===== src/rtl/vend_pkg.sv =====
// rtl/vend_pkg.sv - shared types and coin constants for the vending front-end controller
//
// Contents:
//   vend_state_t        controller state: ACCEPT, VEND, CHANGE
//   NICKEL_UNITS        credit value of a nickel, in nickel units
//   DIME_UNITS          credit value of a dime, in nickel units
//   DEFAULT_PRICE_UNITS default item price, in nickel units (15 cents)
//   coin_units()        maps a coin-type bit to its credit value

package vend_pkg;

  typedef enum logic [1:0] {
    ACCEPT = 2'd0,
    VEND   = 2'd1,
    CHANGE = 2'd2
  } vend_state_t;

  localparam int NICKEL_UNITS        = 1;
  localparam int DIME_UNITS          = 2;
  localparam int DEFAULT_PRICE_UNITS = 3;

  function automatic int coin_units(input logic dime);
    return dime ? DIME_UNITS : NICKEL_UNITS;
  endfunction

endpackage


===== src/rtl/rr_arb2.sv =====
// rtl/rr_arb2.sv - two-requester round-robin arbiter
//
// Ports:
//   Clock   in   system clock, rising edge
//   Reset   in   synchronous, active-high; pointer returns to requester 0
//   req     in   [1:0] request per requester
//   accept  in   the current grant was taken this cycle; advances the pointer
//   grant   out  [1:0] one-hot (or zero) grant, combinational from req

module rr_arb2 (
  input  logic       Clock,
  input  logic       Reset,
  input  logic [1:0] req,
  input  logic       accept,
  output logic [1:0] grant
);

  // ptr names the requester that wins when both are asking.
  logic ptr;

  always_comb begin
    grant = 2'b00;
    if (req == 2'b11) begin
      grant = ptr ? 2'b10 : 2'b01;
    end else begin
      grant = req;
    end
  end

  // After an accepted transfer the pointer moves to the requester that did
  // not win, so a contended pair alternates. grant[0] set means requester 0
  // won, so the pointer moves to 1; otherwise requester 1 won and it moves to 0.
  always_ff @(posedge Clock) begin
    if (Reset) begin
      ptr <= 1'b0;
    end else if (accept) begin
      ptr <= grant[0];
    end
  end

endmodule


===== src/rtl/vend_controller.sv =====
// rtl/vend_controller.sv - nickel/dime vending front-end: coin arbitration, credit, dispense and change sequencing
//
// Optional feature: define VEND_CTRL_TIMEOUT_EN to auto-refund credit after
// TIMEOUT_CYCLES idle cycles in ACCEPT. Without it credit is held indefinitely.
//
// Ports:
//   Clock       in   system clock, rising edge
//   Reset       in   synchronous, active-high
//   Slot0Valid  in   slot 0 presents a coin
//   Slot0Dime   in   slot 0 coin type (1 = dime, 0 = nickel)
//   Slot0Ready  out  slot 0 coin accepted this cycle (combinational)
//   Slot1Valid  in   slot 1 presents a coin
//   Slot1Dime   in   slot 1 coin type
//   Slot1Ready  out  slot 1 coin accepted this cycle (combinational)
//   Cancel      in   customer refund request, level
//   DispReq     out  dispense request, held until DispAck
//   DispAck     in   dispenser done, single-cycle pulse
//   ChgReq      out  eject-one-nickel request, held through CHANGE
//   ChgAck      in   one nickel ejected, single-cycle pulse
//   Credit      out  [CREDIT_W-1:0] current credit in nickel units
//   Busy        out  high whenever the controller is not in ACCEPT

module vend_controller
  import vend_pkg::*;
#(
  parameter int PRICE_UNITS    = DEFAULT_PRICE_UNITS,
  parameter int CREDIT_W       = 3,
  parameter int TIMEOUT_CYCLES = 1024
) (
  input  logic                Clock,
  input  logic                Reset,
  input  logic                Slot0Valid,
  input  logic                Slot0Dime,
  output logic                Slot0Ready,
  input  logic                Slot1Valid,
  input  logic                Slot1Dime,
  output logic                Slot1Ready,
  input  logic                Cancel,
  output logic                DispReq,
  input  logic                DispAck,
  output logic                ChgReq,
  input  logic                ChgAck,
  output logic [CREDIT_W-1:0] Credit,
  output logic                Busy
);

  localparam logic [CREDIT_W-1:0] PRICE_C = CREDIT_W'(PRICE_UNITS);
  localparam logic [CREDIT_W-1:0] ONE_C   = CREDIT_W'(1);

  vend_state_t         state;
  logic [1:0]          grant;
  logic                coin_take;
  logic                coin_dime;
  logic [CREDIT_W-1:0] credit_add;
  logic                cancel_go;
  logic                timeout_hit;

  rr_arb2 u_arb (
    .Clock  (Clock),
    .Reset  (Reset),
    .req    ({Slot1Valid, Slot0Valid}),
    .accept (coin_take),
    .grant  (grant)
  );

  // A grant only exists for a valid slot, so Ready alone marks a transfer.
  assign Slot0Ready = (state == ACCEPT) && !Cancel && grant[0];
  assign Slot1Ready = (state == ACCEPT) && !Cancel && grant[1];
  assign coin_take  = Slot0Ready || Slot1Ready;
  assign coin_dime  = Slot0Ready ? Slot0Dime : Slot1Dime;
  assign credit_add = Credit + CREDIT_W'(coin_units(coin_dime));
  assign cancel_go  = Cancel && (Credit != '0);

`ifdef VEND_CTRL_TIMEOUT_EN
  localparam int TO_W = (TIMEOUT_CYCLES > 2) ? $clog2(TIMEOUT_CYCLES) : 1;

  logic [TO_W-1:0] idle_cnt;

  assign timeout_hit = (idle_cnt == TO_W'(TIMEOUT_CYCLES - 1)) && (Credit != '0);

  // Counts idle cycles while customer credit sits in ACCEPT; any activity
  // that consumes or returns the credit restarts it.
  always_ff @(posedge Clock) begin
    if (Reset || (state != ACCEPT) || coin_take || cancel_go ||
        (Credit == '0) || timeout_hit) begin
      idle_cnt <= '0;
    end else begin
      idle_cnt <= idle_cnt + TO_W'(1);
    end
  end
`else
  // No timeout: credit is held until spent or cancelled. The comparison is
  // constant-false for any legal TIMEOUT_CYCLES.
  assign timeout_hit = (TIMEOUT_CYCLES < 0);
`endif

  always_ff @(posedge Clock) begin
    if (Reset) begin
      state   <= ACCEPT;
      Credit  <= '0;
      DispReq <= 1'b0;
      ChgReq  <= 1'b0;
      Busy    <= 1'b0;
    end else begin
      case (state)
        ACCEPT: begin
          if (coin_take) begin
            Credit <= credit_add;
            if (credit_add >= PRICE_C) begin
              state   <= VEND;
              DispReq <= 1'b1;
              Busy    <= 1'b1;
            end
          end else if (cancel_go || timeout_hit) begin
            // Full refund is paid out one nickel at a time through CHANGE.
            state  <= CHANGE;
            ChgReq <= 1'b1;
            Busy   <= 1'b1;
          end
        end

        VEND: begin
          if (DispAck) begin
            DispReq <= 1'b0;
            if (Credit > PRICE_C) begin
              Credit <= Credit - PRICE_C;
              state  <= CHANGE;
              ChgReq <= 1'b1;
            end else begin
              Credit <= '0;
              state  <= ACCEPT;
              Busy   <= 1'b0;
            end
          end
        end

        CHANGE: begin
          if (ChgAck) begin
            Credit <= Credit - ONE_C;
            if (Credit == ONE_C) begin
              state  <= ACCEPT;
              ChgReq <= 1'b0;
              Busy   <= 1'b0;
            end
          end
        end

        default: begin
          state   <= ACCEPT;
          Credit  <= '0;
          DispReq <= 1'b0;
          ChgReq  <= 1'b0;
          Busy    <= 1'b0;
        end
      endcase
    end
  end

endmodule


===== config.mk =====
export PLATFORM = asap7
export DESIGN_NAME = vend_controller
export DESIGN_NICKNAME = d
export VERILOG_FILES = /design/src/rtl/vend_pkg.sv /design/src/rtl/rr_arb2.sv /design/src/rtl/vend_controller.sv
export SDC_FILE = /design/constraint.sdc
export NUM_CORES = 1
export LEC_CHECK = 0
export ABC_AREA = 0
export BUFFER_PORTS_ARGS = -buffer_cell BUFx4_ASAP7_75t_R
export CAP_MARGIN = 20
export CORE_MARGIN = 1.5
export CORE_UTILIZATION = 41
export CORNER = WC
export CTS_CLUSTER_SIZE = 10
export DETAILED_ROUTE_END_ITERATION = 10
export HOLD_SLACK_MARGIN = 8.0
export PLACE_DENSITY_LB_ADDON = 0.05
export SYNTH_ARGS = -nofsm -noshare
export SYNTH_HDL_FRONTEND = slang
export SYNTH_SLANG_ARGS = --single-unit

===== constraint.sdc =====
# times in ps, capacitances in fF
create_clock -name Clock -period 500 [get_ports Clock]
set_clock_uncertainty 5 [all_clocks]
set_input_delay 100 -clock Clock [delete_from_list [all_inputs] [get_ports Clock]]
set_output_delay 100 -clock Clock [all_outputs]
set_load 2 [all_outputs]

== After elaboration in Yosys (flattened, before gate mapping) ==
Cells that the tools add are included.

* $add $sub $neg: 3
* Multiply operators: 0
* Divide/modulo/power cells: 0
* Order comparisons: 2
* Equal/unequal tests: 15
* Shift operators: 0
* Mux-type cells: 32
* Bitwise logic cells: 1
* Reductions and logical operators: 13

{| class="wikitable"
|+ Operators with widths
! kind !! count
|-
| $mux 2 || 10
|-
| $ne 2x2->1 const B || 8
|-
| $mux 1 || 13
|-
| $mux 3 || 4
|-
| $reduce_and 6->1 || 2
|-
| $pmux 1 s3 || 3
|-
| $pmux 3 s3 || 1
|-
| $pmux 2 s3 || 1
|-
| $reduce_and 5->1 || 1
|-
| $eq 2x2->1 const B || 2
|-
| $logic_and 1x1->1 || 4
|-
| $reduce_and 4->1 || 1
|-
| $add 3x2->3 || 1
|-
| $eq 3x1->1 const B || 1
|-
| $ge 3x2->1 const B || 1
|-
| $gt 3x2->1 const B || 1
|-
| $ne 3x2->1 const B || 1
|-
| $ne 3x3->1 const B || 1
|-
| $reduce_and 3->1 || 1
|-
| $reduce_bool 3->1 || 1
|-
| $sub 3x1->3 const B || 1
|-
| $sub 3x2->3 const B || 1
|-
| $eq 2x1->1 const B || 1
|-
| $logic_not 2->1 || 1
|-
| other kinds (4) || 4
|}

* Register bits: 9
* Bits in latches: 0
* Bits in writable memories: 0
* Bits in read-only memories: 0
* Bits of input ports: 9
* Output and inout port bits: 8
* Memories kept: 0

== Depth between registers and ports, before layout ==
Gate-level depths: netlist of the first run.

* Word-level depth: 10
* Gate-level depth with buffers: 8
* Depth with buffers taken out: 7

== Cells and area by module ==
From an unflattened synthesis of the first run, not the netlist that was laid out.

* Cell total of the unflattened synthesis: 97
* Area total of the unflattened synthesis: 11.941 um2

{| class="wikitable"
|+ By module, submodules not included
! module !! instances !! cells each !! area each (um2) !! seq. area each (um2)
|-
| vend_controller || 1 || 89 || 11.022 || 2.333
|-
| rr_arb2 || 1 || 8 || 0.919 || 0.292
|}

== Least setup slack after synthesis of the first run ==
No wires, ideal clock.

* Path kind: register to register
* Start point: register state[1]
* End point: register state[1]
* Setup time: 28.1 ps
* Arrival time: 412.9 ps
* Slack: 54.0 ps
* Stages on the path, launching flop included: 8
* Buffers on the path: 0
* Clock period less this slack: 446.0 ps
* Cells stage by stage: DFFHQNx1 NAND2x2 NOR2x2 AND4x1 OR4x1 OA211x2 NAND2x2 AO21x2

* Word-level cells in the longest chain between the ends: 9
* Elaborated cells on any way between the ends: 19

{| class="wikitable"
|+ RTL lines
! element !! RTL line !! RTL
|-
| start: declaration || vend_controller.sv:50 || <nowiki>vend_state_t state;</nowiki>
|-
| start signal: assignment || vend_controller.sv:99 || <nowiki>state <= ACCEPT;</nowiki>
|-
| start signal: assignment || vend_controller.sv:110 || <nowiki>state <= VEND;</nowiki>
|-
| start signal: assignment || vend_controller.sv:116 || <nowiki>state <= CHANGE;</nowiki>
|-
| $logic_not 2->1 || vend_controller.sv:67, vend_controller.sv:68, vend_controller.sv:105 ||
|-
| $logic_and 1x1->1 || vend_controller.sv:67, vend_controller.sv:68 ||
|-
| $logic_and 1x1->1 || vend_controller.sv:67 || <nowiki>assign Slot0Ready = (state == ACCEPT) && !Cancel && grant[0];</nowiki>
|-
| $mux 1 || vend_controller.sv:70 || <nowiki>assign coin_dime = Slot0Ready ? Slot0Dime : Slot1Dime;</nowiki>
|-
| $mux 2 || vend_pkg.sv:23 || <nowiki>return dime ? DIME_UNITS : NICKEL_UNITS;</nowiki>
|-
| $add 3x2->3 || vend_controller.sv:71 || <nowiki>assign credit_add = Credit + CREDIT_W'(coin_units(coin_dime));</nowiki>
|-
| $ge 3x2->1 || vend_controller.sv:109 || <nowiki>if (credit_add >= PRICE_C) begin</nowiki>
|-
| $ne 3x2->1 (no source line) || n/a ||
|-
| $reduce_and 5->1 (no source line) || n/a ||
|}

Several ways; a longest one is shown, not always the timed one.
A chain may end at the register's enable or synchronous reset.

== Final worst setup path of the first run ==
* Start point: register state[1]
* End point: output Slot0Ready

* Word-level cells in the longest chain between the ends: 3

{| class="wikitable"
|+ RTL lines
! element !! RTL line !! RTL
|-
| $logic_not 2->1 || vend_controller.sv:67 ||
|-
| $logic_and 1x1->1 (2 in a row) || vend_controller.sv:67 ||
|-
| end: declaration || vend_controller.sv:34 || <nowiki>output logic Slot0Ready,</nowiki>
|}

No other way between the ends.

==> results of run 1 <==
## cells in the mapped netlist
library cell,instances,share of area
BUFx6f,2,0.025
INVx1,13,0.048
NOR2x1,4,0.030
BUFx2,1,0.0062
AND2x2,5,0.037
AOI221x1,1,0.017
AND3x1,1,0.0074
INVx4,1,0.0074
OR3x1,5,0.037
DFFHQNx1,9,0.22
AOI21x1,2,0.020
AO21x2,2,0.017
XNOR2x1,1,0.015
AOI211x1,5,0.074
OAI21x1,3,0.030
AO22x1,1,0.011
NOR2x2,1,0.012
AND4x1,2,0.017
NAND2x1,8,0.059
NAND2x2,3,0.037
BUFx8,1,0.015
OA21x2,8,0.069
OA211x2,6,0.059
OR4x1,1,0.0087
AND3x2,1,0.0087
OR2x2,2,0.015
AO21x1,9,0.067
OA22x2,1,0.012
XOR2x2,1,0.014
## through the flow
step	total power (uW)	hold WS (ps)	utilization	area (um2)	setup WS (ps)
after floorplan	115	76.4	-	11.8	54.0
after global placement	129	78.7	0.523	14.3	59.9
after detailed placement	130	81.4	0.523	14.3	57.9
after CTS	142	69.0	0.534	14.6	52.3
after global routing	147	68.6	0.534	14.6	42.7
final	141	70.0	0.534	14.6	53.1
## cells by family (layout without fill, tap and decap cells)
family / count (synthesis) / after routing / synth area share
AO/OA/AOI/OAI: 38 / 38 / 0.377
XOR/XNOR: 2 / 2 / 0.0285
buffers and inverters: 18 / 39 / 0.101
flip-flops: 9 / 9 / 0.223
AND/OR/NAND/NOR: 33 / 33 / 0.270
## state kept, by name, indices dropped and copies added, names as in the netlist
name / flops
Busy: 1
ChgReq: 1
Credit: 3
DispReq: 1
state: 2
u_arb.ptr: 1
## per-layer routing
layer / part of all wire / global-route usage / wire [um]
M2: 0.39 / 0.0924 / 95
M3: 0.48 / 0.0905 / 115
M4: 0.062 / 0.0226 / 15
M5: 0.054 / 0.0182 / 13
M6: 0 / 0 / 0
M7: 0 / 0 / 0
## critical path, cell delays in order (launching register included)
cell      delay, ps
DFFHQNx1         95
NAND2x2          52
NOR2x2           49
AND2x2           44
BUFx4            41
## final cells by class
cell class,count,area (um2),area share
clock buffer,4,0.292,0.0199
multi-input combinational,73,7.96,0.544
sequential,9,2.62,0.179
tap,38,1.11,0.0757
inverter,14,0.656,0.0448
timing repair buffer,21,2.00,0.136
## power by group through the flow
stage               registers [uW]  clock network, uW  logic [uW]
floorplan                     32.4                  0        82.7
global placement              32.7                  0        96.1
detailed placement            32.9                  0        96.7
CTS                           32.1               12.6        96.8
global route                  32.4               13.0         101
finish                        32.1               12.4        96.1
## path summary, 6_finish.rpt
kind,end,slack [ps],cells after the start
worst max register to register,state[1]$_SDFFE_PP0P_,64,7
worst min-delay path,u_arb.ptr$_SDFFE_PP0P_,70,2
worst max-delay path,Slot0Ready,53,4
worst min register to register,DispReq$_SDFFE_PP0P_,80,1
==> impl_results.md, run 1 <==
* Status: complete, no violations
* IO Port Bufs at 16
* Vias/cell at 5.95
* Clk sinks at 9
* Synth unique cells at 29
* Post-CTS Hold Fix Bufs at 0
* DP Cell Count at 155
* Max Clk Rate at 2.24 GHz
* Cell Pwr Density at 9600 nW/um2
* Post-CTS sizing at 0
* Net Sw Frac at 0.416
* CP Class: reg -> out
* Final cell count without fillers at 159
* Slew Limit Fails at 0
* Slew @ Worst Pin at 71.9 ps
* Final period utilization at 0.894
* Hold Path Class: in -> reg
* Ys Warns at 1
* Reg2reg start: state[1]$_SDFFE_PP0P_
* Net count, final at 131
* Global-route wire length before repair at 404 um
* Final setup TNS at 0 ps
* Area delta synth->final at 24.3%
* Drt total wl at 241 um
* Crit. Startpoint: state[1]$_SDFFE_PP0P_
* DRC Markers at 0
* WP data required at 395 ps
* Effective utilization at floorplan at 0.430
* Unrepaired setup endpoints after global routing: no
* Crit end category: output port
* Maximum VDD drop at 4080 uV
* Critical path arrival at 342 ps
* Total track usage at 0.0457
* Antenna Nets Post-Route at 0
* Die Wd at 8.36 um
* CP max FO at 10
* Int Pwr at 81.9 uW
* Cell area after synthesis at 11.8 um2
* #FFs+latches synth at 9
* Setup bufs post-CTS at 0
* Via count at 946
* Die height at 8.36 um
* Pin count of the biggest net entering global routing at 11
* # fillers at 180
* Die area at 69.9 um2
* Hold Fails Final Rpt at 0
* DRT iter0 DRCs at 10
* Placeable Area at 27.4 um2
* Vias in the first global route at 899
* Pleak at 0.176 uW
* Gate power share at 0.684
* Max_cap viols at 0
* Clk buf depth at 2
* Worst-Skew Late Latency at 58 ps
* # rows at 19
* Average cell area after synthesis at 0.118 um2
* Tmin final at 447 ps
* CTS tree: built
* Share of cells above drive strength 1 at 0.463
* Flop pwr share at 0.228
* Sequential area share after synthesis at 0.223
* Commonest cells after routing, fill and taps aside: BUFx4 (16), INVx1 (13), DFFHQNx1 (9), AO21x1 (9), BUFx2 (9)
* Ant diodes at 0
* Synth Instances at 100
* H-tree depth at 1
* 1st-pass router iterations at 2
* Hpwl dp at 206 um
* CTS Buf Count at 3
* Total gr overflow at 0
* Clk slew on worst S/H paths at 31 ps
* Avg WL per Cell at 1.52 um
* Post-synthesis net count at 109
* I/O pin count at 17
* Setup-failing EPs final at 0
* Routability Congestion at 0.512
* Hold Crit Start: Reset
* Most common cell after layout, fill and taps aside: BUFx4
* P_sw at 58.5 uW
* Worst setup SP type: flip-flop
* Relative slew slack at 0.775
* Clk pwr share at 0.088
* CTS Root Buffer Type: BUFx2
No activity file was read; power rests on OpenSTA's default activity.
==> run 2: changes to the inputs <==
ABC_AREA = 1   (was 0)
CORE_ASPECT_RATIO = 1.4   (was unset)
==> impl_results.md, run 2 <==
* Status: complete, no violations
* IO Port Bufs at 16
* Avg WL per Cell at 1.31 um
* Maximum VDD drop at 3320 uV
* Unrepaired setup endpoints after global routing: no
* Hpwl dp at 195 um
* Crit end category: output port
* Critical path cell sequence: NAND2x2 > NOR2x2 > OA211x2 > BUFx4
* Global-route wire length before repair at 361 um
* Final cell count without fillers at 169
* Die area at 71.6 um2
* Total track usage at 0.0397
* I/O pin count at 17
* Drt total wl at 222 um
* DRC Markers at 0
* R2R cell count at 10
* Most frequent cell after synthesis: INVx1
* Vias/cell at 5.24
* Via count at 885
* Worst hold slack at 68.3 ps
* Hold Crit Start: Reset
* Post-synthesis net count at 116
* Hold Path Class: in -> reg
* Final setup TNS at 0 ps
* Cell family with most CP delay: flip-flops
* Reg2reg start: state[1]$_SDFFE_PP0P_
* Sequential area share after synthesis at 0.217
* Max stage delay cell, worst path: DFFHQNx1
* Top cells by area, synth: DFFHQNx1 (22%), NOR2x1 (10%), AOI21x1 (7.7%)
* Ys Warns at 1
* R2R Setup Slk at 46 ps
* Adder-Cell Fraction of Synth Area at 0
* Most common cell after layout, fill and taps aside: INVx1
* CTS tree: built
* Main combinational cell family by area after synthesis: compound AO/OA/AOI/OAI gates
* Antenna Nets Post-Route at 0
* Relative slew slack at 0.684
* Placeable Area at 28.2 um2
* Synth Instances at 107
* Yosys top cell by area: DFFHQNx1
* Commonest cells after routing, fill and taps aside: INVx1 (20), BUFx4 (16), NOR2x1 (14)
* Pleak at 0.165 uW
* DP Cell Count at 162
* Effective utilization at floorplan at 0.430
* H-tree depth at 1
* Average cell area after synthesis at 0.113 um2
* Clk buf depth at 2
* Setup-failing EPs final at 0
* Simple-gate portion of the synthesized area at 0.302
* # fillers at 152
* Total gr overflow at 0
* Largest registers: Credit: 3 flops, state: 2 flops
* Ant diodes at 0
* Die height at 9.43 um
* XOR/XNOR Fraction of Synth Area at 0.0132
* Max_cap viols at 0
* R2R Path End: state[1]$_SDFFE_PP0P_
* DRT iter0 DRCs at 23
* CTS Root Buffer Type: BUFx2
* Die Wd at 7.59 um
* Worst-Skew Late Latency at 58 ps
* CP max FO at 6
* Net count, final at 133
* Synth unique cells at 23
* Tmin final at 484 ps
* Buf+Inv Stages, Crit Path at 1
* Clk slew on worst S/H paths at 26 ps
* Top cell type's share of synthesized area at 0.217
* Area delta synth->final at 21.9%
* #FFs+latches synth at 9
* Pin count of the biggest net entering global routing at 8
* Max Clk Rate at 2.06 GHz
* Most instantiated cells after synthesis: INVx1 (20), NOR2x1 (14), DFFHQNx1 (9), OA21x2 (9)
* Share of cells above drive strength 1 at 0.341
* # rows at 23
* Compound-Gate Fraction of Synth Area at 0.321
* CP Class: reg -> out
* Async set-reset flop share out of synthesis at 0
* Final period utilization at 0.969
* Register bank with the most flops: Credit
* Critical path arrival at 379 ps
* Slew Limit Fails at 0
* Main synth FF type: DFFHQNx1
* Vias in the first global route at 839
* Cell area after synthesis at 12.1 um2
* Routability Congestion at 0.491
* 1st-pass router iterations at 2
* Worst setup SP type: flip-flop
* Hold Path Cell Cnt at 2
* Slowest stage delay, CP at 115 ps
* Clk sinks at 9
* Worst Hold End: state[1]$_SDFFE_PP0P_
* CTS Buf Count at 3
* Cell Pwr Density at 8730 nW/um2
* Hold Fails Final Rpt at 0
* WP data required at 395 ps
* Slew @ Worst Pin at 101 ps
* Max reg flops at 3
## run 2: cell types whose count changed after synthesis, moves of 3 or more
cell	before	now
AO21x1	9	4
OR3x1	5	1
OA211x2	6	2
OAI21x1	3	8
NAND3x1	0	3
NOR2x1	4	14
AND2x2	5	1
AOI211x1	5	0
AOI21x1	2	8
INVx1	13	20
## run 2: report_power, final
part	switching (uW)	total (uW)	internal [uW]
Clock	5.86	12.1	6.28
Sequential	7.26	34.2	26.9
Combinational	45.3	82.6	37.1
Total	58.4	129	70.3
## run 2: kinds of logic after synthesis
group	Yosys count
AO/OA/AOI/OAI	34
XOR/XNOR	1
buffers and inverters	28
flip-flops	9
AND/OR/NAND/NOR	35
## run 2: per-stage QoR
stage	utilization	instance area, um2	total power (uW)	setup slack (ps)
2_1_floorplan	-	12.1	107	40.7
3_3_place_gp	0.506	14.2	116	29.5
3_5_place_dp	0.506	14.2	116	32.5
4_1_cts	0.517	14.6	128	1.20
5_1_grt	0.524	14.8	135	1.25
6_report	0.524	14.8	129	15.6
## run 2: cell type report
cell class,count,area (um2),area share
clock buffer,4,0.292,0.0197
inverter,21,0.933,0.0632
multi-input combinational,70,7.71,0.522
sequential,9,2.64,0.179
tap,46,1.34,0.0908
timing repair buffer,19,1.85,0.125
## run 2: how the worst max path moves through the flow
stage | from | endpoint | slack, ps | cells after the start
floorplan | state[0]$_SDFFE_PP0P_ | Credit[0]$_SDFFE_PP0P_ | 41 | 10
global placement | state[1]$_SDFFE_PP0P_ | Credit[0]$_SDFFE_PP0P_ | 30 | 7
CTS | state[1]$_SDFFE_PP0P_ | Slot1Ready | 1 | 4
finish | state[0]$_SDFFE_PP0P_ | Slot1Ready | 16 | 4
detailed placement | state[1]$_SDFFE_PP0P_ | Credit[0]$_SDFFE_PP0P_ | 33 | 7
global route | state[0]$_SDFFE_PP0P_ | Slot1Ready | 1 | 4
## run 2: what timing repair did
item / 4_1_cts / 5_1_grt
resized for setup: 1 / 0
hold buffers: 0 / 0
setup buffers: 0 / 3
setup endpoints to repair: 1 / 1
## run 2: routing by layer
metal | routed length (um) | GRT usage | vias up
M1 | - | - | 375
M2 | 79 | 0.0726 | 468
M3 | 115 | 0.0819 | 32
M4 | 17 | 0.0200 | 10
M5 | 8 | 0.0192 | 0
M6 | 0 | 0 | 0
M7 | 0 | 0 | -
==> run 3: changes to the inputs <==
CELL_PAD_IN_SITES_DETAIL_PLACEMENT = 0   (was unset)
CELL_PAD_IN_SITES_GLOBAL_PLACEMENT = 1   (was unset)
SETUP_SLACK_MARGIN = 50.0   (was unset)
==> impl_results.md, run 3 (same netlist as run 2, synthesis figures left out) <==
* CTS tree: built
* Setup-failing EPs final at 0
* P_sw at 60.8 uW
* Hold Fails Final Rpt at 0
* Clk pwr share at 0.093
* Routability Congestion at 0.500
* Via count at 888
* Pin count of the biggest net entering global routing at 8
* Unrepaired setup endpoints after global routing: no
* Net count, final at 139
* Slew @ Worst Pin at 95.9 ps
* Clk buf depth at 2
* Slowest stage delay, CP at 107 ps
* Cell Pwr Density at 8730 nW/um2
* Commonest cells after routing, fill and taps aside: INVx1 (19), BUFx4 (16), NOR2x1 (14)
* CP Class: reg -> out
* Die area at 71.6 um2
* CTS Root Buffer Type: BUFx2
* Dpl ws at 41.7 ps
* IO Port Bufs at 16
* Hold Path Cell Cnt at 2
* Total track usage at 0.0441
* Register Area at 2.64 um2
* Vias/cell at 5.07
* Max Clk Rate at 2.30 GHz
* Int Pwr at 74.1 uW
* Status: complete, no violations
* Worst-Skew Late Latency at 58 ps
* Critical path arrival at 331 ps
* Maximum VDD drop at 3770 uV
* Total gr overflow at 0
* Max stage delay cell, worst path: DFFHQNx1
* Die Wd at 7.59 um
* Post-CTS Hold Fix Bufs at 0
* Hold Path Class: in -> reg
* R2R Path End: ChgReq$_SDFFE_PP0P_
* Largest registers: Credit: 3 flops, state: 2 flops
* Area delta synth->final at 27.7%
* Register bank with the most flops: Credit
* CTS Buf Count at 3
* Tmin final at 436 ps
* Multi-input logic area at 7.84 um2
* Avg WL per Cell at 1.37 um
* Worst setup SP type: flip-flop
* Cell family with most CP delay: flip-flops
* # fillers at 174
* Effective utilization at floorplan at 0.430
* Gate power share at 0.669
* Final setup TNS at 0 ps
* Slew Limit Fails at 0
* Reg2reg start: state[0]$_SDFFE_PP0P_
* Hold Crit Start: Reset
* R2R Setup Slk at 65 ps
* Placeable Area at 28.2 um2
* Worst Hold End: state[1]$_SDFFE_PP0P_
* # rows at 23
* Clk slew on worst S/H paths at 30 ps
* R2R cell count at 11
* Antenna Nets Post-Route at 0
* 1st-pass router iterations at 2
* Pleak at 0.181 uW
* Flop pwr share at 0.239
* Max_cap viols at 0
* Most common cell after layout, fill and taps aside: INVx1
* Ant diodes at 0
* Share of cells above drive strength 1 at 0.388
* Global-route wire length before repair at 401 um
* Critical path cell sequence: NAND2x2 > NOR2x2 > OA211x2 > BUFx4
* CP max FO at 4
* Final period utilization at 0.871
* Net Sw Frac at 0.450
* DRC Markers at 0
* Relative slew slack at 0.700
* DRT iter0 DRCs at 26
* Clk sinks at 9
* Final WS setup at 64.4 ps
* Vias in the first global route at 947
* Max reg flops at 3
* Crit end category: output port
* H-tree depth at 1
* Hpwl dp at 207 um
* Die height at 9.43 um
* Buf+Inv Stages, Crit Path at 1
* I/O pin count at 17
* WP data required at 395 ps
* Drt total wl at 240 um
==> run 3: stage by stage <==
step	std cells	util	hold slack [ps]	cell area (um2)	total power (uW)
after floorplan	107	-	70.5	12.1	107
after CTS	174	0.543	67.4	15.3	135
after global placement	165	0.513	73.3	14.5	119
final	175	0.549	66.1	15.5	135
after global routing	175	0.549	63.3	15.5	141
after detailed placement	165	0.513	73.6	14.5	119
==> run 3: layout make-up <==
cell class | count | share of cell area
clock buffers | 4 | 0.0189
multi-input cells | 70 | 0.507
well taps | 46 | 0.0867
repair buffers | 25 | 0.156
inverters | 21 | 0.0613
flip-flops and latches | 9 | 0.171
==> run 3: worst max path at each step <==
stage | start | endpoint | cells after the start
4_1_cts | state[0]$_SDFFE_PP0P_ | ChgReq$_SDFFE_PP0P_ | 11
3_3_place_gp | Cancel | state[1]$_SDFFE_PP0P_ | 11
3_5_place_dp | Cancel | state[1]$_SDFFE_PP0P_ | 11
6_report | state[0]$_SDFFE_PP0P_ | Slot1Ready | 4
2_1_floorplan | state[0]$_SDFFE_PP0P_ | Credit[0]$_SDFFE_PP0P_ | 10
5_1_grt | state[0]$_SDFFE_PP0P_ | state[1]$_SDFFE_PP0P_ | 10
==> run 3: repair_timing <==
item / 4_1_cts / 5_1_grt
pin swaps: 2 / 4
setup buffers: 5 / 1
hold endpoints to repair: 0 / 0
resized for setup: 2 / 3
endpoints found under the setup margin: 3 / 4
==> run 3: power groups by stage <==
| stage | sequential, uW | clock, uW | combinational [uW] |
|---|---|---|---|
| after global routing | 32.7 | 13.4 | 95.0 |
| final | 32.2 | 12.5 | 90.3 |
| after CTS | 32.3 | 12.6 | 89.7 |
| after global placement | 33.9 | 0 | 85.0 |
| after floorplan | 30.0 | 0 | 77.1 |
| after detailed placement | 33.9 | 0 | 84.8 |
==> run 3: layer usage <==
metal	wire length, um	vias to the layer above	GRT usage	share of wire
M7	0	-	0	0
M6	0	0	0	0
M5	10	0	0.0215	0.042
M4	16	10	0.0160	0.067
M3	130	30	0.0988	0.54
M2	82	462	0.0770	0.34
M1	-	386	-	-
